## src/rtl/cpu_pkg.sv

```systemverilog
// Shared CPU definitions: default bus widths, arbiter FSM states and port IDs.
`timescale 1ns/1ps
package cpu_pkg;

  localparam int CPU_ADDR_W = 16;
  localparam int CPU_DATA_W = 16;

  // Memory-port sequencer states.
  typedef enum logic [1:0] {
    IDLE   = 2'd0,
    ACCESS = 2'd1,
    DONE   = 2'd2
  } state_e;

  // Requester identities, also used to track the round-robin history.
  typedef enum logic {
    PORT_IF = 1'b0,
    PORT_D  = 1'b1
  } port_e;

endpackage

```

## src/rtl/mem_port_arbiter_if.sv

```systemverilog
// Bus bundle between the fetch/data requesters, the shared memory and the
// arbiter. The arbiter connects through the slave modport; the environment
// (requesters plus memory) uses the master modport.
`timescale 1ns/1ps
interface mem_port_arbiter_if
  import cpu_pkg::*;
#(
  parameter int ADDR_W = CPU_ADDR_W,
  parameter int DATA_W = CPU_DATA_W
);

  // Fetch requester
  logic              if_req;
  logic [ADDR_W-1:0] if_addr;
  logic              if_done;
  logic [DATA_W-1:0] if_rdata;

  // Load/store requester
  logic              d_req;
  logic              d_we;
  logic [ADDR_W-1:0] d_addr;
  logic [DATA_W-1:0] d_wdata;
  logic              d_done;
  logic [DATA_W-1:0] d_rdata;

  // Memory side
  logic [ADDR_W-1:0] mem_addr;
  logic              mem_we;
  logic [DATA_W-1:0] mem_wdata;
  logic [DATA_W-1:0] mem_rdata;

  // Status
  logic              busy;
  logic              err;

  modport slave (
    input  if_req, if_addr, d_req, d_we, d_addr, d_wdata, mem_rdata,
    output if_done, if_rdata, d_done, d_rdata, mem_addr, mem_we, mem_wdata,
           busy, err
  );

  modport master (
    output if_req, if_addr, d_req, d_we, d_addr, d_wdata, mem_rdata,
    input  if_done, if_rdata, d_done, d_rdata, mem_addr, mem_we, mem_wdata,
           busy, err
  );

endinterface

```

## src/rtl/mem_port_arbiter_req_buf.sv

```systemverilog
// One-deep request buffer for a single requester. Holds a pending bit plus the
// latched address/we/wdata, and flags a request that arrives while a previous
// one is still waiting and is not being granted this cycle.
`timescale 1ns/1ps
module mem_req_buf
  import cpu_pkg::*;
#(
  parameter int ADDR_W = CPU_ADDR_W,
  parameter int DATA_W = CPU_DATA_W
) (
  input  logic              clk,
  input  logic              reset,
  input  logic              i_req,
  input  logic              i_we,
  input  logic [ADDR_W-1:0] i_addr,
  input  logic [DATA_W-1:0] i_wdata,
  input  logic              i_grant,
  output logic              o_pending,
  output logic [ADDR_W-1:0] o_addr,
  output logic              o_we,
  output logic [DATA_W-1:0] o_wdata,
  output logic              o_overflow
);

  logic              r_pending;
  logic [ADDR_W-1:0] r_addr;
  logic              r_we;
  logic [DATA_W-1:0] r_wdata;
  logic              w_accept;

  // The buffer is free either when empty or when it is being granted this
  // cycle, so a request on the grant edge is taken without a bubble.
  assign w_accept   = i_req & (~r_pending | i_grant);
  assign o_overflow = i_req & r_pending & ~i_grant;

  // Pending bit and request fields; a dropped request leaves the old fields.
  always_ff @(posedge clk) begin
    // NOTE: state is updated with <= so every register samples pre-edge values,
    // independent of statement order inside or across blocks.
    if (reset) begin
      r_pending <= 1'b0;
      r_addr    <= '0;
      r_we      <= 1'b0;
      r_wdata   <= '0;
    end else begin
      r_pending <= (r_pending & ~i_grant) | i_req;
      if (w_accept) begin
        r_addr  <= i_addr;
        r_we    <= i_we;
        r_wdata <= i_wdata;
      end
    end
  end

  assign o_pending = r_pending;
  assign o_addr    = r_addr;
  assign o_we      = r_we;
  assign o_wdata   = r_wdata;

endmodule

```

## src/rtl/mem_port_arbiter.sv

```systemverilog
// Shares the single memory port between instruction fetch and load/store.
// Round-robin arbitration between the two request buffers, a fixed-latency
// access sequencer, registered memory-side outputs and per-port completion.
`timescale 1ns/1ps
module mem_port_arbiter
  import cpu_pkg::*;
#(
  parameter int ADDR_W  = CPU_ADDR_W,
  parameter int DATA_W  = CPU_DATA_W,
  parameter int MEM_LAT = 2           // 1..15 access cycles
) (
  input logic                clk,
  input logic                reset,
  mem_port_arbiter_if.slave  bus
);

  localparam logic [3:0] LAST_CNT = 4'(MEM_LAT - 1);

  // Request buffer outputs
  logic              w_if_pend, w_if_we, w_if_ovf;
  logic [ADDR_W-1:0] w_if_addr;
  logic [DATA_W-1:0] w_if_wdata;
  logic              w_d_pend, w_d_we, w_d_ovf;
  logic [ADDR_W-1:0] w_d_addr;
  logic [DATA_W-1:0] w_d_wdata;

  // Arbitration
  logic              w_arb_en, w_gnt_if, w_gnt_d, w_grant, w_last_cyc;
  port_e             w_winner;
  logic [ADDR_W-1:0] w_sel_addr;
  logic              w_sel_we;
  logic [DATA_W-1:0] w_sel_wdata;

  // State
  state_e            r_state, w_state_nxt;
  logic [3:0]        r_cnt;
  port_e             r_owner, r_last_gnt;
  logic              r_op_we;
  logic [ADDR_W-1:0] r_mem_addr;
  logic              r_mem_we;
  logic [DATA_W-1:0] r_mem_wdata;
  logic              r_if_done, r_d_done;
  logic [DATA_W-1:0] r_if_rdata, r_d_rdata;
  logic              r_err;

  // Fetch never writes, so its write enable is tied low.
  mem_req_buf #(.ADDR_W(ADDR_W), .DATA_W(DATA_W)) u_if_buf (
    .clk       (clk),
    .reset     (reset),
    .i_req     (bus.if_req),
    .i_we      (1'b0),
    .i_addr    (bus.if_addr),
    .i_wdata   ('0),
    .i_grant   (w_gnt_if),
    .o_pending (w_if_pend),
    .o_addr    (w_if_addr),
    .o_we      (w_if_we),
    .o_wdata   (w_if_wdata),
    .o_overflow(w_if_ovf)
  );

  mem_req_buf #(.ADDR_W(ADDR_W), .DATA_W(DATA_W)) u_d_buf (
    .clk       (clk),
    .reset     (reset),
    .i_req     (bus.d_req),
    .i_we      (bus.d_we),
    .i_addr    (bus.d_addr),
    .i_wdata   (bus.d_wdata),
    .i_grant   (w_gnt_d),
    .o_pending (w_d_pend),
    .o_addr    (w_d_addr),
    .o_we      (w_d_we),
    .o_wdata   (w_d_wdata),
    .o_overflow(w_d_ovf)
  );

  // Arbitration overlaps DONE so back-to-back accesses lose only one cycle.
  // On a tie the port that was not granted last wins.
  assign w_arb_en    = (r_state == IDLE) || (r_state == DONE);
  assign w_gnt_if    = w_arb_en & w_if_pend & (~w_d_pend  | (r_last_gnt == PORT_D));
  assign w_gnt_d     = w_arb_en & w_d_pend  & (~w_if_pend | (r_last_gnt == PORT_IF));
  assign w_grant     = w_gnt_if | w_gnt_d;
  assign w_winner    = w_gnt_d ? PORT_D : PORT_IF;
  assign w_sel_addr  = w_gnt_d ? w_d_addr  : w_if_addr;
  assign w_sel_we    = w_gnt_d ? w_d_we    : w_if_we;
  assign w_sel_wdata = w_gnt_d ? w_d_wdata : w_if_wdata;
  assign w_last_cyc  = (r_state == ACCESS) && (r_cnt == LAST_CNT);

  // Next-state logic for the access sequencer.
  always_comb begin
    // NOTE: assigning the default first keeps every path driven, so no latch
    // is inferred when a case arm leaves the signal alone.
    w_state_nxt = r_state;
    case (r_state)
      IDLE:    if (w_grant) w_state_nxt = ACCESS;
      ACCESS:  if (w_last_cyc) w_state_nxt = DONE;
      DONE:    w_state_nxt = w_grant ? ACCESS : IDLE;
      default: w_state_nxt = IDLE;
    endcase
  end

  // State register.
  always_ff @(posedge clk) begin
    if (reset) r_state <= IDLE;
    else       r_state <= w_state_nxt;
  end

  // Access-cycle counter, 0..MEM_LAT-1 while in ACCESS, parked at 0 otherwise.
  always_ff @(posedge clk) begin
    if (reset)                   r_cnt <= '0;
    else if (r_state != ACCESS)  r_cnt <= '0;
    else if (w_last_cyc)         r_cnt <= '0;
    else                         r_cnt <= r_cnt + 4'd1;
  end

  // Grant bookkeeping and memory-side outputs; write enable lasts one cycle.
  always_ff @(posedge clk) begin
    if (reset) begin
      r_mem_addr  <= '0;
      r_mem_we    <= 1'b0;
      r_mem_wdata <= '0;
      r_owner     <= PORT_IF;
      r_last_gnt  <= PORT_IF;
      r_op_we     <= 1'b0;
    end else begin
      r_mem_we <= 1'b0;
      if (w_grant) begin
        r_mem_addr  <= w_sel_addr;
        r_mem_we    <= w_sel_we;
        r_mem_wdata <= w_sel_wdata;
        r_owner     <= w_winner;
        r_last_gnt  <= w_winner;
        r_op_we     <= w_sel_we;
      end
    end
  end

  // Completion pulses, read-data capture and the sticky overflow flag.
  always_ff @(posedge clk) begin
    if (reset) begin
      r_if_done  <= 1'b0;
      r_d_done   <= 1'b0;
      r_if_rdata <= '0;
      r_d_rdata  <= '0;
      r_err      <= 1'b0;
    end else begin
      r_if_done <= w_last_cyc && (r_owner == PORT_IF);
      r_d_done  <= w_last_cyc && (r_owner == PORT_D);
      if (w_last_cyc && !r_op_we) begin
        if (r_owner == PORT_IF) r_if_rdata <= bus.mem_rdata;
        else                    r_d_rdata  <= bus.mem_rdata;
      end
      r_err <= r_err | w_if_ovf | w_d_ovf;
    end
  end

  assign bus.if_done   = r_if_done;
  assign bus.if_rdata  = r_if_rdata;
  assign bus.d_done    = r_d_done;
  assign bus.d_rdata   = r_d_rdata;
  assign bus.mem_addr  = r_mem_addr;
  assign bus.mem_we    = r_mem_we;
  assign bus.mem_wdata = r_mem_wdata;
  assign bus.busy      = (r_state != IDLE);
  assign bus.err       = r_err;

endmodule

```

## src/flat_wrapper.sv

```systemverilog
// flat-port wrapper written by rule: the top's interface ports become plain ports
module mem_port_arbiter_flat import cpu_pkg::*;
#(
  parameter int ADDR_W  = CPU_ADDR_W,
  parameter int DATA_W  = CPU_DATA_W,
  parameter int MEM_LAT = 2                                 
)
  (clk, reset, bus_if_req, bus_if_addr, bus_d_req, bus_d_we, bus_d_addr, bus_d_wdata, bus_mem_rdata, bus_if_done, bus_if_rdata, bus_d_done, bus_d_rdata, bus_mem_addr, bus_mem_we, bus_mem_wdata, bus_busy, bus_err);
  mem_port_arbiter_if #(.ADDR_W(ADDR_W), .DATA_W(DATA_W)) bus_i ();
  input logic clk;
  input logic reset;
  input wire logic [$bits(bus_i.if_req)-1:0] bus_if_req;
  input wire logic [$bits(bus_i.if_addr)-1:0] bus_if_addr;
  input wire logic [$bits(bus_i.d_req)-1:0] bus_d_req;
  input wire logic [$bits(bus_i.d_we)-1:0] bus_d_we;
  input wire logic [$bits(bus_i.d_addr)-1:0] bus_d_addr;
  input wire logic [$bits(bus_i.d_wdata)-1:0] bus_d_wdata;
  input wire logic [$bits(bus_i.mem_rdata)-1:0] bus_mem_rdata;
  output wire logic [$bits(bus_i.if_done)-1:0] bus_if_done;
  output wire logic [$bits(bus_i.if_rdata)-1:0] bus_if_rdata;
  output wire logic [$bits(bus_i.d_done)-1:0] bus_d_done;
  output wire logic [$bits(bus_i.d_rdata)-1:0] bus_d_rdata;
  output wire logic [$bits(bus_i.mem_addr)-1:0] bus_mem_addr;
  output wire logic [$bits(bus_i.mem_we)-1:0] bus_mem_we;
  output wire logic [$bits(bus_i.mem_wdata)-1:0] bus_mem_wdata;
  output wire logic [$bits(bus_i.busy)-1:0] bus_busy;
  output wire logic [$bits(bus_i.err)-1:0] bus_err;
  assign bus_i.if_req = bus_if_req;
  assign bus_i.if_addr = bus_if_addr;
  assign bus_i.d_req = bus_d_req;
  assign bus_i.d_we = bus_d_we;
  assign bus_i.d_addr = bus_d_addr;
  assign bus_i.d_wdata = bus_d_wdata;
  assign bus_i.mem_rdata = bus_mem_rdata;
  assign bus_if_done = bus_i.if_done;
  assign bus_if_rdata = bus_i.if_rdata;
  assign bus_d_done = bus_i.d_done;
  assign bus_d_rdata = bus_i.d_rdata;
  assign bus_mem_addr = bus_i.mem_addr;
  assign bus_mem_we = bus_i.mem_we;
  assign bus_mem_wdata = bus_i.mem_wdata;
  assign bus_busy = bus_i.busy;
  assign bus_err = bus_i.err;
  mem_port_arbiter #(.ADDR_W(ADDR_W), .DATA_W(DATA_W), .MEM_LAT(MEM_LAT)) u_core (.clk(clk), .reset(reset), .bus(bus_i));
endmodule
```

## config.mk

```make
export PLATFORM = ihp-sg13g2
export DESIGN_NAME = mem_port_arbiter_flat
export DESIGN_NICKNAME = d
export VERILOG_FILES = /design/src/rtl/cpu_pkg.sv /design/src/rtl/mem_port_arbiter_if.sv /design/src/rtl/mem_port_arbiter_req_buf.sv /design/src/rtl/mem_port_arbiter.sv /design/src/flat_wrapper.sv
export SDC_FILE = /design/constraint.sdc
export NUM_CORES = 1
export LEC_CHECK = 0
export BUFFER_PORTS_ARGS = -buffer_cell sg13g2_buf_2
export CAP_MARGIN = 30
export CORE_UTILIZATION = 55
export CTS_CLUSTER_DIAMETER = 30
export DETAILED_ROUTE_END_ITERATION = 16
export PLACE_DENSITY = 0.9
export RECOVER_POWER = 50
export SLEW_MARGIN = 20
export SYNTH_ARGS = -nofsm -noshare
export SYNTH_HDL_FRONTEND = slang
export SYNTH_SLANG_ARGS = --single-unit
```

## constraint.sdc

```tcl
create_clock -name clk -period 1.25 [get_ports clk]
set_input_delay 0.25 -clock clk [delete_from_list [all_inputs] [get_ports clk]]
set_output_delay 0.25 -clock clk [all_outputs]
set_load 0.05 [all_outputs]
```

## ihp-sg13g2_excerpts/config.mk

```make
# Some lines of ihp-sg13g2/config.mk
# A value set with ?= is a default, which the design's own settings replace.
export DONT_USE_CELLS += \
sg13g2_lgcp_1 \
sg13g2_sighold \
sg13g2_slgcp_1 \
sg13g2_dfrbp_2
export MIN_ROUTING_LAYER    ?= Metal2
export MAX_ROUTING_LAYER    ?= Metal5
```

## ihp-sg13g2_excerpts/tech.lef

```lef
# Some lines of ihp-sg13g2/lef/sg13g2_tech.lef
LAYER Metal1
  TYPE ROUTING ;
  DIRECTION HORIZONTAL ;
  PITCH 0.42 ;
  WIDTH 0.16 ;
END Metal1
LAYER Metal2
  TYPE ROUTING ;
  DIRECTION VERTICAL ;
  PITCH 0.48 ;
  WIDTH 0.20 ;
END Metal2
LAYER Metal3
  TYPE ROUTING ;
  DIRECTION HORIZONTAL ;
  PITCH 0.42 ;
  WIDTH 0.20 ;
END Metal3
LAYER Metal4
  TYPE ROUTING ;
  DIRECTION VERTICAL ;
  PITCH 0.48 ;
  WIDTH 0.20 ;
END Metal4
LAYER Metal5
  TYPE ROUTING ;
  DIRECTION HORIZONTAL ;
  PITCH 0.42 ;
  WIDTH 0.20 ;
END Metal5
# Some lines of ihp-sg13g2/lef/sg13g2_stdcell.lef
SITE CoreSite
  CLASS CORE ;
  SIZE 0.48 BY 3.78 ;
END CoreSite
```

## ihp-sg13g2_excerpts/setRC.tcl

```tcl
# Some lines of ihp-sg13g2/setRC.tcl
# kohm/um and pF/um, for estimates until the routed wires are extracted.
set_layer_rc -layer Metal2 -resistance 2.53519E-03 -capacitance 1.69121E-04
set_layer_rc -layer Metal3 -resistance 1.54329E-03 -capacitance 1.82832E-04
set_layer_rc -layer Metal4 -resistance 6.31424E-04 -capacitance 1.66454E-04
set_layer_rc -layer Metal5 -resistance 6.84051E-04 -capacitance 8.57431E-05
set_wire_rc -signal -resistance 2.07259E-03 -capacitance 1.73072E-04
set_wire_rc -clock -resistance 2.48603E-03 -capacitance 1.44812E-04
```

## ihp-sg13g2_excerpts/cells.lib

```liberty
/* Parts of the Liberty data used for synthesis and timing (excerpt, values as in the source). It
   holds, for a selection of cell families, the type with the most total area after synthesis (run
   1). It also covers part of the worst setup path after layout (run 1). Some of that path's arcs
   have their delay table, in full. Further tables are examples, with their first few index points
   only. Everything else is left out. */
/* ihp-sg13g2/lib/sg13g2_stdcell_typ_1p20V_25C.lib */
library (sg13g2_stdcell_typ_1p20V_25C) {
  delay_model : table_lookup;
  capacitive_load_unit (1,pf);
  leakage_power_unit : "1pW";
  time_unit : "1ns";
  voltage_unit : "1V";
  input_threshold_pct_fall : 50;
  input_threshold_pct_rise : 50;
  nom_temperature : 25;
  nom_voltage : 1.2;
  output_threshold_pct_fall : 50;
  output_threshold_pct_rise : 50;
  slew_lower_threshold_pct_fall : 20;
  slew_lower_threshold_pct_rise : 20;
  slew_upper_threshold_pct_fall : 80;
  slew_upper_threshold_pct_rise : 80;
  operating_conditions (sg13g2_stdcell_typ_1p20V_25C) {
    process : 1;
    temperature : 25;
    voltage : 1.2;
  }
  lu_table_template (TIMING_DELAY_7x7ds1) {
    variable_1 : input_net_transition;
    variable_2 : total_output_net_capacitance;
  }
  power_lut_template (passive_POWER_7x1ds1) {
    variable_1 : input_transition_time;
  }
  cell (sg13g2_a21oi_1) {
    area : 9.072;
    cell_leakage_power : 114.477;
    pin (Y) {
      direction : "output";
      function : "!((A1*A2)+B1)";
    }
    pin (A1) {
      direction : "input";
      capacitance : 0.00301392;
    }
    pin (A2) {
      direction : "input";
      capacitance : 0.00304949;
    }
    pin (B1) {
      direction : "input";
      capacitance : 0.00287829;
    }
  }
  cell (sg13g2_dfrbpq_1) {
    area : 48.9888;
    cell_leakage_power : 510.516;
    pin (Q) {
      direction : "output";
      function : "IQ";
      timing () {
        related_pin : "CLK";
        timing_sense : non_unate;
        timing_type : rising_edge;
        cell_fall (TIMING_DELAY_7x7ds1) {
          index_1 ("0.0186, 0.0966, 0.174, 0.3294, 0.6408, 1.263, 2.5074");
          index_2 ("0.001, 0.0234, 0.039, 0.0648, 0.108, 0.18, 0.3");
          values ( \
            "0.154285, 0.209118, 0.243731, 0.300859, 0.396453, 0.555453, 0.820278", \
            "0.191894, 0.246853, 0.281603, 0.338701, 0.434144, 0.593605, 0.857955", \
            "0.217177, 0.272107, 0.306819, 0.363899, 0.459339, 0.618299, 0.883161", \
            "0.253708, 0.308658, 0.343414, 0.400468, 0.495945, 0.654813, 0.919667", \
            "0.304544, 0.359502, 0.394272, 0.451322, 0.546755, 0.705678, 0.97054", \
            "0.373717, 0.428682, 0.463415, 0.520528, 0.615938, 0.774976, 1.03977", \
            "0.460282, 0.51517, 0.549932, 0.607023, 0.702482, 0.861511, 1.12629" \
          );
        }
      }
    }
    pin (CLK) {
      direction : "input";
      capacitance : 0.00276968;
      internal_power () {
        rise_power (passive_POWER_7x1ds1) {
          index_1 ("0.0186, 0.0966, 0.174");
          values ( \
            "0.0110468, 0.0106605, 0.0106869" \
          );
        }
      }
    }
    pin (D) {
      direction : "input";
      capacitance : 0.00141962;
    }
    pin (RESET_B) {
      direction : "input";
      capacitance : 0.00508666;
    }
    ff (IQ,IQN) {
      clear : "RESET_B'";
      clocked_on : "CLK";
      next_state : "D";
    }
  }
  cell (sg13g2_mux2_1) {
    area : 18.144;
    cell_leakage_power : 246.339;
    pin (X) {
      direction : "output";
      function : "(!S*A0)+(S*A1)";
    }
    pin (A0) {
      direction : "input";
      capacitance : 0.00278055;
    }
    pin (A1) {
      direction : "input";
      capacitance : 0.00288461;
    }
    pin (S) {
      direction : "input";
      capacitance : 0.00505031;
    }
  }
  cell (sg13g2_nand2_1) {
    area : 7.2576;
    cell_leakage_power : 81.2456;
    pin (Y) {
      direction : "output";
      function : "!(A*B)";
    }
    pin (A) {
      direction : "input";
      capacitance : 0.00288593;
    }
    pin (B) {
      direction : "input";
      capacitance : 0.00297812;
    }
  }
  cell (sg13g2_nor2b_1) {
    area : 9.072;
    cell_leakage_power : 130.258;
    pin (Y) {
      direction : "output";
      function : "!(A+!B_N)";
    }
    pin (A) {
      direction : "input";
      capacitance : 0.00292348;
    }
    pin (B_N) {
      direction : "input";
      capacitance : 0.00226593;
    }
  }
  cell (sg13g2_or2_2) {
    area : 10.8864;
    pin (X) {
      direction : "output";
      function : "(A+B)";
      timing () {
        related_pin : "A";
        timing_sense : positive_unate;
        timing_type : combinational;
        cell_fall (TIMING_DELAY_7x7ds1) {
          index_1 ("0.0186, 0.0966, 0.174, 0.3294, 0.6408, 1.263, 2.5074");
          index_2 ("0.001, 0.0468, 0.078, 0.1296, 0.216, 0.36, 0.6");
          values ( \
            "0.120569, 0.199018, 0.236608, 0.295678, 0.392412, 0.552065, 0.817967", \
            "0.151225, 0.230196, 0.268125, 0.327146, 0.423749, 0.583564, 0.849459", \
            "0.174911, 0.254961, 0.293035, 0.352274, 0.448916, 0.608921, 0.875103", \
            "0.212216, 0.295897, 0.334406, 0.393909, 0.490658, 0.650561, 0.916336", \
            "0.266902, 0.357146, 0.396738, 0.457039, 0.553795, 0.713829, 0.97956", \
            "0.340435, 0.4432, 0.485506, 0.547161, 0.643461, 0.802925, 1.06844", \
            "0.437949, 0.558947, 0.605648, 0.670843, 0.770231, 0.931074, 1.19526" \
          );
        }
      }
    }
    pin (A) {
      direction : "input";
      capacitance : 0.00245609;
    }
    pin (B) {
      direction : "input";
      capacitance : 0.00228363;
    }
  }
}
```

# [Word level (Yosys, flattened, before mapping)]
# Cells that the tools add are included.
[op_classes] add_sub_neg=1 eq_ne=6 n_mux=8 bitwise=27 reduce_logical=13
[op_table] op="$mux 16" n=2
[op_table] op="$and 1x1->1" n=12
[op_table] op="$or 1x1->1" n=9
[op_table] op="$ne 2x1->1 const B" n=3
[op_table] op="$not 1->1" n=6
[op_table] op="$pmux 2 s3" n=1
[op_table] op="$reduce_and 2->1" n=3
[op_table] op="$add 4x1->4 const B" n=1
[op_table] op="$eq 4x1->1 const B" n=1
[op_table] op="$logic_and 1x1->1" n=4
[op_table] op="$mux 2" n=2
[op_table] op="$mux 1" n=3
[op_table] op="$reduce_or 3->1" n=1
[op_table] op="$eq 2x1->1 const B" n=1
[op_table] op="$eq 2x2->1 const B" n=1
[op_table] op="$logic_not 2->1" n=1
[op_table] op="$reduce_bool 2->1" n=1
[op_table] op="$reduce_or 2->1" n=1
[op_table] op="$logic_not 1->1" n=1
[op_table] op="$logic_or 1x1->1" n=1
[word_totals] ff_bits=127 input_bits=69

# [Logic depth before layout (Yosys ltp)]
# Gate-level depths: netlist (run 1).
[depth] depth_word=8 ltp_mapped=9 ltp_nobuf=4

# [Hierarchy]
# A second synthesis (run 1) with hierarchy kept.
[unflattened] hier_cells=644 area_unflattened_um2=12938.5
[modules_own_cells] mod="mem_port_arbiter" instances=1 cells_per_inst=342 area_per_inst_um2=6595.3 seq_area_each_um2=3723.1
[modules_own_cells] mod="mem_req_buf" instances=2 cells_per_inst=151 area_per_inst_um2=3171.6 seq_area_each_um2=1665.6

# [Worst setup path after synthesis (run 1)]
# Ideal clock, no wire load.
[synth_timing] path_kind="register to register" from="register u_core.r_cnt[2]" to="register u_core.r_if_rdata[10], in the netlist u_core.bus.if_rdata[10]" setup_ps=122 arrival_ps=978 required_time_ps=1128 setup_slack_ps=150 stages_incl_launch_ff=8 path_buffers=3 period_less_slack_ps=1100 cell_sequence="dfrbpq_1 -> or2_1 -> buf_4 -> nor4_2 -> nor2b_1 -> buf_4 -> buf_16 -> mux2_1"
[synth_between] elab_chain_cells=4
[synth_lines] item="from (decl)" line="mem_port_arbiter.sv:36" source="logic [3:0] r_cnt;"
[synth_lines] item="from (signal assigned)" line="mem_port_arbiter.sv:113" source="else r_cnt <= r_cnt + 4'd1;"
[synth_lines] item="$eq 4x1->1" line="mem_port_arbiter.sv:87" source="assign w_last_cyc = (r_state == ACCESS) && (r_cnt == LAST_CNT);"
[synth_lines] item="$logic_and 1x1->1" line="mem_port_arbiter.sv:87"
[synth_lines] item="$logic_and 1x1->1" line="mem_port_arbiter.sv:149" source="if (w_last_cyc && !r_op_we) begin"
[synth_lines] item="$reduce_and 2->1 (no source line)"
[synth_lines] item="to (signal assigned)" line="mem_port_arbiter.sv:150" source="if (r_owner == PORT_IF) r_if_rdata <= bus.mem_rdata;"
[synth_lines] item="to (decl)" line="mem_port_arbiter.sv:43" source="logic [DATA_W-1:0] r_if_rdata, r_d_rdata;"
# Every way passes these cells.
# A chain may end at the register's enable or synchronous reset.

# [Final worst setup path (run 1)]
[layout_timing] from="register u_core.r_state[0]" to="register u_core.r_mem_wdata[13], in the netlist u_core.bus.mem_wdata[13]"
[layout_between] elab_chain_cells=5 word_cells_on_any_way=9 classes_between="eq/ne (1); mux (1); bitwise (5); reduce/logical (2)"
[layout_lines] item="from (decl)" line="mem_port_arbiter.sv:35" source="state_e r_state, w_state_nxt;"
[layout_lines] item="from (signal assigned)" line="mem_port_arbiter.sv:105" source="else r_state <= w_state_nxt;"
[layout_lines] item="$eq 2x2->1 or $logic_not 2->1 (tied branches)" line="mem_port_arbiter.sv:79" source="assign w_arb_en = (r_state == IDLE) || (r_state == DONE);"
[layout_lines] item="$logic_or 1x1->1 *" line="mem_port_arbiter.sv:79"
[layout_lines] item="$and 1x1->1 (on tied branches) (2 in series)" line="mem_port_arbiter.sv:81, mem_port_arbiter.sv:80"
[layout_lines] item="$mux 16 or $or 1x1->1 (tied branches)" line="mem_port_arbiter.sv:86, mem_port_arbiter.sv:82"
[layout_lines] item="to (signal assigned)" line="mem_port_arbiter.sv:130" source="r_mem_wdata <= w_sel_wdata;"
[layout_lines] item="to (decl)" line="mem_port_arbiter.sv:41" source="logic [DATA_W-1:0] r_mem_wdata;"
# Mark *: on every way between the ends. The rest lies on a longest branch, timed or not.

# [Use of the excerpt's cells after synthesis (run 1)]
[synth_cell_usage] cell="dfrbpq_1" n=127 total_area_um2=6221.6
[synth_cell_usage] cell="mux2_1" n=64 total_area_um2=1161.2
[synth_cell_usage] cell="nor2b_1" n=85 total_area_um2=771.1
[synth_cell_usage] cell="nand2_1" n=87 total_area_um2=631.4
[synth_cell_usage] cell="a21oi_1" n=38 total_area_um2=344.7
[synth_cell_usage] cell="other types (19)" n=143 total_area_um2=1427.9
[synth_cell_usage] cell="all cells" n=544 total_area_um2=10558.0

# [Slew, load and delay along the final worst setup path (run 1)]
# With extracted wires. A load is pins plus wire; the timer also models wire resistance, so a delay can differ from the table's value at that load.
[layout_path_start] path_kind="register to register" launch_clock_arrival_ns=0.4194
[layout_path_arcs] cell="dfrbpq_1" pins="CLK to Q" edge_in_out="rise to fall" wire_delay_in_ns=0.0000 in_slew_ns=0.0357 load_pF=0.0206 arc_delay_ns=0.2104 out_arrival_ns=0.6298
[layout_path_arcs] cell="a21o_2" pins="B1 to X" edge_in_out="fall to fall" wire_delay_in_ns=0.0002 in_slew_ns=0.0708 load_pF=0.0259 arc_delay_ns=0.1806 out_arrival_ns=0.8105
[layout_path_arcs] cell="or2_2" pins="B to X" edge_in_out="fall to fall" wire_delay_in_ns=0.0002 in_slew_ns=0.0641 load_pF=0.0298 arc_delay_ns=0.1834 out_arrival_ns=0.9941
[layout_path_arcs] cell="or2_2" pins="A to X" edge_in_out="fall to fall" wire_delay_in_ns=0.0005 in_slew_ns=0.0730 load_pF=0.0220 arc_delay_ns=0.1780 out_arrival_ns=1.1726
[layout_path_arcs] cell="buf_4" pins="A to X" edge_in_out="fall to fall" wire_delay_in_ns=0.0003 in_slew_ns=0.0603 load_pF=0.0355 arc_delay_ns=0.1063 out_arrival_ns=1.2792
[layout_path_arcs] cell="o21ai_1" pins="A1 to Y" edge_in_out="fall to rise" wire_delay_in_ns=0.0006 in_slew_ns=0.0414 load_pF=0.0175 arc_delay_ns=0.1913 out_arrival_ns=1.4711
[layout_capture] arrival_ns=1.4716 required_time_ns=1.5140 setup_slack_ns=0.0424

==> results of run 1 <==
[power groups by stage]
stage	logic (mW)	registers, mW	clock network (mW)
after floorplan	0.445	5.90	0
after global placement	0.718	5.83	0
after detailed placement	0.741	5.84	0
after CTS	0.781	5.78	3.08
after global routing	0.886	5.79	3.34
final	0.824	5.78	3.11
[synthesized netlist by cell type, types with 3 or more instances]
cell type        number
sg13g2_a21o_1        18
sg13g2_nand2_1       87
sg13g2_buf_4          7
sg13g2_a21oi_1       38
sg13g2_mux2_1        64
sg13g2_nor2_1        11
sg13g2_nand2b_1       3
sg13g2_or2_1          7
sg13g2_o21ai_1       17
sg13g2_buf_1         18
sg13g2_and2_1        17
sg13g2_dfrbpq_1     127
sg13g2_buf_8          3
sg13g2_buf_2          9
sg13g2_nor2b_1       85
sg13g2_inv_1         21
[cells by family (layout without fill, tap and decap cells)]
logic type | count (synthesis) | count (layout) | synth area share, %
xor+xnor | 2 | 2 | 0.275
simple gates | 215 | 215 | 17.0
buf+inv | 60 | 292 | 5.59
mux | 64 | 64 | 11.0
flops | 127 | 127 | 58.9
other cells | 1 | 127 | 0.0687
compound gates | 75 | 75 | 7.17
[worst reg2reg max path, stage delays in order (launching register included)]
cell	delay [ns]
sg13g2_dfrbpq_1	0.21
sg13g2_a21o_2	0.18
sg13g2_or2_2	0.18
sg13g2_or2_2	0.18
sg13g2_buf_4	0.11
sg13g2_o21ai_1	0.19
[flip-flops by register name, summed over array words and instances, names as in the netlist, 2 cells and up]
register	flops
u_core.bus.d_rdata	16
u_core.bus.if_rdata	16
u_core.bus.mem_addr	16
u_core.bus.mem_wdata	16
u_core.r_cnt	4
u_core.r_state	2
u_core.u_d_buf.o_addr	16
u_core.u_d_buf.o_wdata	16
u_core.u_if_buf.o_addr	16
[cell usage in the layout, fill, tap and decap left out]
cell / count
sg13g2_buf_8: 22
sg13g2_nor2b_2: 1
sg13g2_dfrbpq_1: 127
sg13g2_o21ai_1: 17
sg13g2_a21o_2: 1
sg13g2_buf_2: 77
sg13g2_nor3_1: 1
sg13g2_nand2_1: 87
sg13g2_dlygate4sd3_1: 28
sg13g2_a21o_1: 17
sg13g2_tiehi: 127
sg13g2_buf_1: 107
sg13g2_a21oi_2: 2
sg13g2_a21oi_1: 38
sg13g2_mux2_1: 64
sg13g2_nand3_1: 2
sg13g2_nor2_1: 11
sg13g2_or2_2: 2
sg13g2_inv_1: 22
sg13g2_nor2b_1: 84
sg13g2_or2_1: 5
sg13g2_buf_4: 36
sg13g2_and2_1: 17
sg13g2_nor4_2: 1
sg13g2_nand2b_1: 3
sg13g2_xor2_1: 2
sg13g2_nor3_2: 1
[routing by layer]
metal | global-route usage (%) | vias up
Metal1 | - | 2450
Metal2 | 26.5 | 2172
Metal3 | 14.7 | 155
Metal4 | 0.672 | 0
Metal5 | 0 | -
[repair_timing]
item	CTS	global route
setup buffers	0	2
endpoints found under the setup margin	0	39
resized for setup	0	5
hold buffers	17	11
hold endpoints to repair	17	11
[metrics by stage]
step / util [%] / area [sq um] / power (mW)
after floorplan: - / 11500 / 6.34
after global placement: 67.8 / 12800 / 6.55
after detailed placement: 67.8 / 12800 / 6.58
after CTS: 73.8 / 13900 / 9.64
after global routing: 74.3 / 14000 / 10.0
final: 74.3 / 14000 / 9.71
[final cells by class]
cell class	instances	area [sq um]	area share, %
flip-flops and latches	127	6220	44.5
multi-input cells	356	3750	26.8
repair buffers	221	2120	15.1
tie cells	127	922	6.59
clock buffers	49	856	6.12
inverters	21	114	0.817
clock inverters	1	5.44	0.0389
[path summary, 6_finish.rpt]
kind / endpoint / slack, ns / depth (start not counted)
setup / recovery: u_core.bus.mem_wdata[13] / 0.04 / 5
hold / removal: u_core.u_d_buf.o_addr[15] / 0.02 / 3
setup reg to reg: u_core.bus.mem_wdata[13] / 0.04 / 5
hold reg to reg: u_core.bus.mem_wdata[9] / 0.28 / 2
==> summary by stage, run 1 <==
Placement
Buffers placed on the I/O ports in this run total 137. At the end of routability-driven placement, the weighted congestion stood at 0.573. The placed instance count is 822. The HPWL after detailed placement is 16,200 microns. Prior to clock tree synthesis, the placed netlist has a worst setup slack of 0.0535 ns.

Setup path
The reg-to-reg startpoint is u_core.r_state[0]. The cell repeated most along the worst path is sg13g2_or2_2. The worst setup path is launched from a flip-flop. The start point of the critical path is u_core.r_state[0]. The sort of element at the end of the critical path is a flip-flop. The maximum fanout count along the critical path is 7.

The cell class contributing the biggest share of worst-path delay is compound AO/OA/AOI/OAI gates. By startpoint and endpoint, the worst setup path is classified as reg2reg. Together, buffers and inverters on the worst path number 1. The longest individual stage delay on the worst path is 0.21 ns. The largest individual stage delay along the critical path comes from the cell sg13g2_dfrbpq_1.

The critical path arrival is 1.47 ns. STA puts the critical path data required time at 1.51 ns. The signal on the critical path passes through a21o_2, or2_2, or2_2, buf_4, o21ai_1.

Routing
The post-route antenna net violation count is 0. In this run, the number of DRC markers left after iteration 0 of detailed routing was 301. Dividing the detail-routed via count by the number of cells gives 5.30. The total number of vias is 4,777. The wire length per cell after detailed routing is 25.7 microns. The number of detailed-routing iterations run before antenna repair is 4.

Detailed routing placed a total of 9540 microns of wire on Metal3. For this run, design rule violations remaining after detail routing come to 0. Routed signal wires occupy layers up through Metal4. For this block, the routed nets add up to 23,200 microns of wire.

The length of routed Metal4 wiring is 1120 microns. For this block, wires on Metal2 add up to 12,500 microns.

Status
The checks that failed: fanout limit. The run finished, with violations left.

Logic synthesis
The sequential share of the synthesized area is 58.9%. The number of warnings printed during yosys synthesis is 1. The most area-hungry cell type in the Yosys netlist is sg13g2_dfrbpq_1. The count of unique library cells instantiated by Yosys is 24. For this run, the leading register cell type out of synthesis is sg13g2_dfrbpq_1. Synthesis inferred 127 register bits. The post-synthesis cell count is 544.

The top cell type by area accounts for 58.9% of the synthesized area. A synthesized cell averages 19.4 sq um. In the post-synthesis netlist, the biggest area contributors are sg13g2_dfrbpq_1, sg13g2_mux2_1, sg13g2_nor2b_1, sg13g2_nand2_1, sg13g2_a21oi_1. The synthesized area is 10,600 sq um.

STA
On the final layout, the worst clock skew is 0.0156 ns. The final count of pins violating max slew is 0. Headroom to the max-slew limit came out at 88.9%. The post-route minimum period is 1.21 ns. The final hold violation count is 0. Dividing the final minimum period by the clock period gives 96.6%. The final count of negative-setup-slack endpoints is 0. At the pin with the least slew margin, the transition time is 0.279 ns. The max-fanout violation count is 1. The worst hold slack is 0.0178 ns.

The worst-case setup margin in the final layout is 0.0424 ns. Setup repair after global routing left no endpoint under its margin. The post-route setup TNS is 0 ns. Based on the critical path, the design can be clocked at up to 828 MHz.

Floorplan
The floorplan step set the die width to 174 microns. During tapcell insertion the tool placed 0 well taps. The number of placement rows is 36. The floorplan step set the die height to 174 microns. The floorplan die area is 30,100 sq um. The effective utilization at floorplan is 56.1%. In this run the standard cell core region covers 18,800 sq um.

In this run the count of I/O pins placed on the die edge is 138.

Power
IR analysis of the VDD net gives a maximum drop of 0.0150 V. The internal portion of the total power is 7.98 mW. The combinational share of power is 8.5%.

The analysis attributes to cell leakage a power of 402 nW. Power spread over the standard cell area amounts to 694 nW/um^2. The clock network accounts for 32.0% of the total power. The sequential power share is 59.5%. For this design the total switching power over the nets is 1.73 mW.

The switching portion of total power is 17.8%.

Global routing
The number of global-route vias before repair was 4,900. The first global-routing pass estimated 34,400 microns of wire. Entering global routing, the biggest net connects 17 pins. In the global route stage, overall resource usage came out at 10.1%. Summed over all layers, the global routing overflow is 0.

The number of antenna violations at the first check in global routing came to 0.

Clock tree
The clock slew at the register clock pins of the worst setup and hold paths is 0.04 ns. The total clock sinks is 127. Clock latency on the worst-skew pair, taken at its later pin, is 0.43 ns. The root buffer cell is sg13g2_buf_4. The number of levels in the clock H-tree is 5. The clock passes through at most 3 buffers. TritonCTS created 49 clock buffers. The TritonCTS clock tree is done.

Layout
The number of standard cells in the layout, taps in and fillers out is 902. The number of nets in the finished design is 972. Cells with a size suffix above 1 make up 15.9% of the layout. The number of antenna diodes is 0. The number of inserted filler cells in the final layout is 779. Compared with the post-synthesis result, the final layout area differs by 32.5%.

Flow run
Max-cap violations in this run came to 0.

Hold path
The worst min-delay path category is in2reg. The startpoint of the most critical hold path is bus_d_addr[15].
Note: power is estimated with default switching activity, not from simulation.
==> inputs of run 2 (changes only) <==
--- a/config.mk
+++ b/config.mk
@@ -7,10 +7,10 @@
 export LEC_CHECK = 0
 export BUFFER_PORTS_ARGS = -buffer_cell sg13g2_buf_2
 export CAP_MARGIN = 30
-export CORE_UTILIZATION = 55
+export CORE_UTILIZATION = 59
 export CTS_CLUSTER_DIAMETER = 30
 export DETAILED_ROUTE_END_ITERATION = 16
-export PLACE_DENSITY = 0.9
+export PLACE_DENSITY = 0.95
 export RECOVER_POWER = 50
 export SLEW_MARGIN = 20
 export SYNTH_ARGS = -nofsm -noshare
==> constraint.sdc (replaced) <==
create_clock -name clk -period 1.49 [get_ports clk]
set_input_delay 0.149 -clock clk [delete_from_list [all_inputs] [get_ports clk]]
set_output_delay 0.149 -clock clk [all_outputs]
set_load 0.05 [all_outputs]
==> summary by stage, run 2 (same netlist as run 1, synthesis figures left out) <==
Setup path
The critical path arrival is 1.78 ns. Measured in cells, the most critical reg-to-reg path has a length of 5. The combined buffer and inverter count along the critical path is 1. The cell repeated most along the worst path is sg13g2_a21o_1. The cell class contributing the biggest share of worst-path delay is compound AO/OA/AOI/OAI gates.

Data on the critical path is required at its endpoint by 1.80 ns. STA classifies the critical path startpoint as a flip-flop. The longest individual stage delay on the worst path is 0.31 ns. The slowest library cell on the worst path is sg13g2_dfrbpq_1. The sort of element at the end of the critical path is a flip-flop. The number of gates on the worst path with buffers counted is 5.

The maximum fanout count along the critical path is 7. By startpoint and endpoint, the worst setup path is classified as reg2reg. The signal on the critical path passes through a21o_1, or2_1, buf_1, mux2_1, a21o_1.

Clock tree
CTS placed an instance of sg13g2_buf_4 at the clock tree root. The clock slew at the register clock pins of the worst setup and hold paths is 0.04 ns. The total clock sinks is 127. TritonCTS built the clock tree.

The H-tree was split into 5 levels. The later pin in the worst-skew pair is clocked with a latency of 0.43 ns. The clock buffer count from CTS is 49. The number of buffers inserted by post-CTS setup repair is 0.

In this run the deepest clock path goes through 3 buffers.

Status
The flow ran to the end, but the final reports show violations. The final reports fail on fanout limit.

Routing
The number of detailed-routing iterations run before antenna repair is 5. The count of nets left with antenna violations once routing finished came out at 0. After detailed routing, the average wire length per cell comes to 30.2 microns. Using the TritonRoute via totals, the vias-per-cell ratio works out to 5.87. The total number of vias is 5,474.

The detailed router finished its first iteration with 484 violations. After detailed routing, the number of remaining DRC violations is 0. The total wire length is 28,200 microns.

Global routing
The number of global-route vias before repair is 5,522. The overall global routing resource usage is 13.3%. The pin count of the biggest net entering global routing is 17. Global routing finished with a remaining overflow of 0. The global-route wire length before repair is 41,800 microns. The number of antenna violations at the first check in global routing was 0.

STA
After layout, the worst path uses 98.3% of the clock period. The final count of negative-setup-slack endpoints is 0. The final count of pins violating max slew is 0.

For this run, the top clock speed supported by timing is 683 MHz. The worst max-slew margin expressed relative to the limit is 85.5%. The max-fanout violation count is 1.

The actual transition at the worst max-transition pin is 0.365 ns. The worst-case setup margin in the final layout is 0.0251 ns. The worst-case clock skew is 0.0115 ns. The final hold violation count is 0. After layout, the minimum clock period comes to 1.46 ns.

Power
VDD sags by at most 0.00600 V. The overall power is 8.29 mW. The leakage component of the power is 326 nW. The total power density per cell area is 573 nW/um^2.

Hold path
Counting instances, the worst hold path has a depth of 4. In this run the worst hold path is classified as in2reg.

Floorplan
The height of the chip is 169 microns. Once the floorplan was initialized, standard cells occupied 59.8% of the core. In this run the standard cell core region covers 17,700 sq um.

The number of placement rows is 35. Tap insertion was completed with 0 tapcells. Pin placement for this block handled 138 I/O pins.

The floorplan die width is 169 microns. The floorplan die area is 28,500 sq um.

Placement
At the end of routability-driven placement, the weighted congestion stood at 0.574. The pre-CTS worst setup slack is 0.143 ns. Detailed placement finished with a half-perimeter wire length of 16,000 microns.

In this run the tool buffered the top-level ports with 137 buffer cells. The placed instance count is 814.

Layout
The number of inserted filler cells in the final layout is 582. The number of nets in the finished design is 1,003. The finished layout holds 933 standard cells, fillers aside. Relative to the synthesized area, the layout overhead comes to 37.0%. Leaving out fill and tap cells, the most frequent cells in the layout are sg13g2_dfrbpq_1, sg13g2_tiehi, sg13g2_buf_1. The number of antenna diodes is 0.

Of the cells placed in the final design, the portion with a size suffix greater than 1 is 13.6%.

Flow run
Across the run, the number of max-cap violations was 0.
==> run 2: cell types whose count changed in the layout (fill, tap and decap cells not counted), moves of 2 or more <==
cell                  change
sg13g2_dlygate4sd3_1     +41
sg13g2_buf_2              -5
sg13g2_buf_8              -5
sg13g2_buf_1              +2
sg13g2_buf_4              -2
sg13g2_or2_1              +2
sg13g2_or2_2              -2
==> run 2: final timing paths <==
| kind | startpoint | to | slack (ns) |
|---|---|---|---|
| setup / recovery | u_core.r_last_gnt | u_core.bus.mem_addr[15] | 0.03 |
| hold / removal | bus_d_wdata[1] | u_core.u_d_buf.o_wdata[1] | 0.28 |
| setup reg to reg | u_core.r_last_gnt | u_core.bus.mem_addr[15] | 0.03 |
| hold reg to reg | u_core.bus.mem_wdata[4] | u_core.bus.mem_wdata[4] | 0.29 |
==> run 2: final cells by class <==
cell class              count  area (sq um)  share of cell area (%)
repair buffers            252          2610                    18.0
tie cells                 127           922                    6.37
clock buffers              49           856                    5.92
multi-input cells         356          3740                    25.8
clock inverters             1          5.44                  0.0376
flip-flops and latches    127          6220                    43.0
inverters                  21           114                   0.790
==> run 2: per-stage QoR <==
step                      cell area (sq um)  TNS, ns  utilization, %  hold WS (ns)
after floorplan                       11500        0               -         0.244
after global placement                12600        0            71.4         0.270
after detailed placement              12600        0            71.4         0.275
after CTS                             14500        0            82.2       0.00336
after global routing                  14500   -0.235            81.9         0.255
final                                 14500        0            81.9         0.275
==> run 2: power by group <==
group	switching, mW	internal (mW)
Clock	1.07	1.60
Sequential	0.0694	4.79
Combinational	0.421	0.342
Total	1.56	6.73
==> run 2: timing repair <==
action / CTS / global route
endpoints found under the hold margin: 71 / 6
setup endpoints to repair: 0 / 16
hold buffers: 64 / 5
gates resized for setup: 0 / 4
==> run 2: worst reg2reg max path, delay by kind of cell, from the launching register on <==
family | cells | stage delay (ns)
mux | 1 | 0.22
compound gates | 2 | 0.39
simple gates | 1 | 0.19
buf+inv | 1 | 0.24
flops | 1 | 0.31
==> run 2: routing by layer <==
layer   global-route usage [%]  vias to the layer above  routed length [microns]
Metal1                       -                     2521                        -
Metal2                    37.0                     2560                    14900
Metal3                    17.2                      371                    10400
Metal4                    1.68                       22                     2860
Metal5                  0.0625                        -                       91
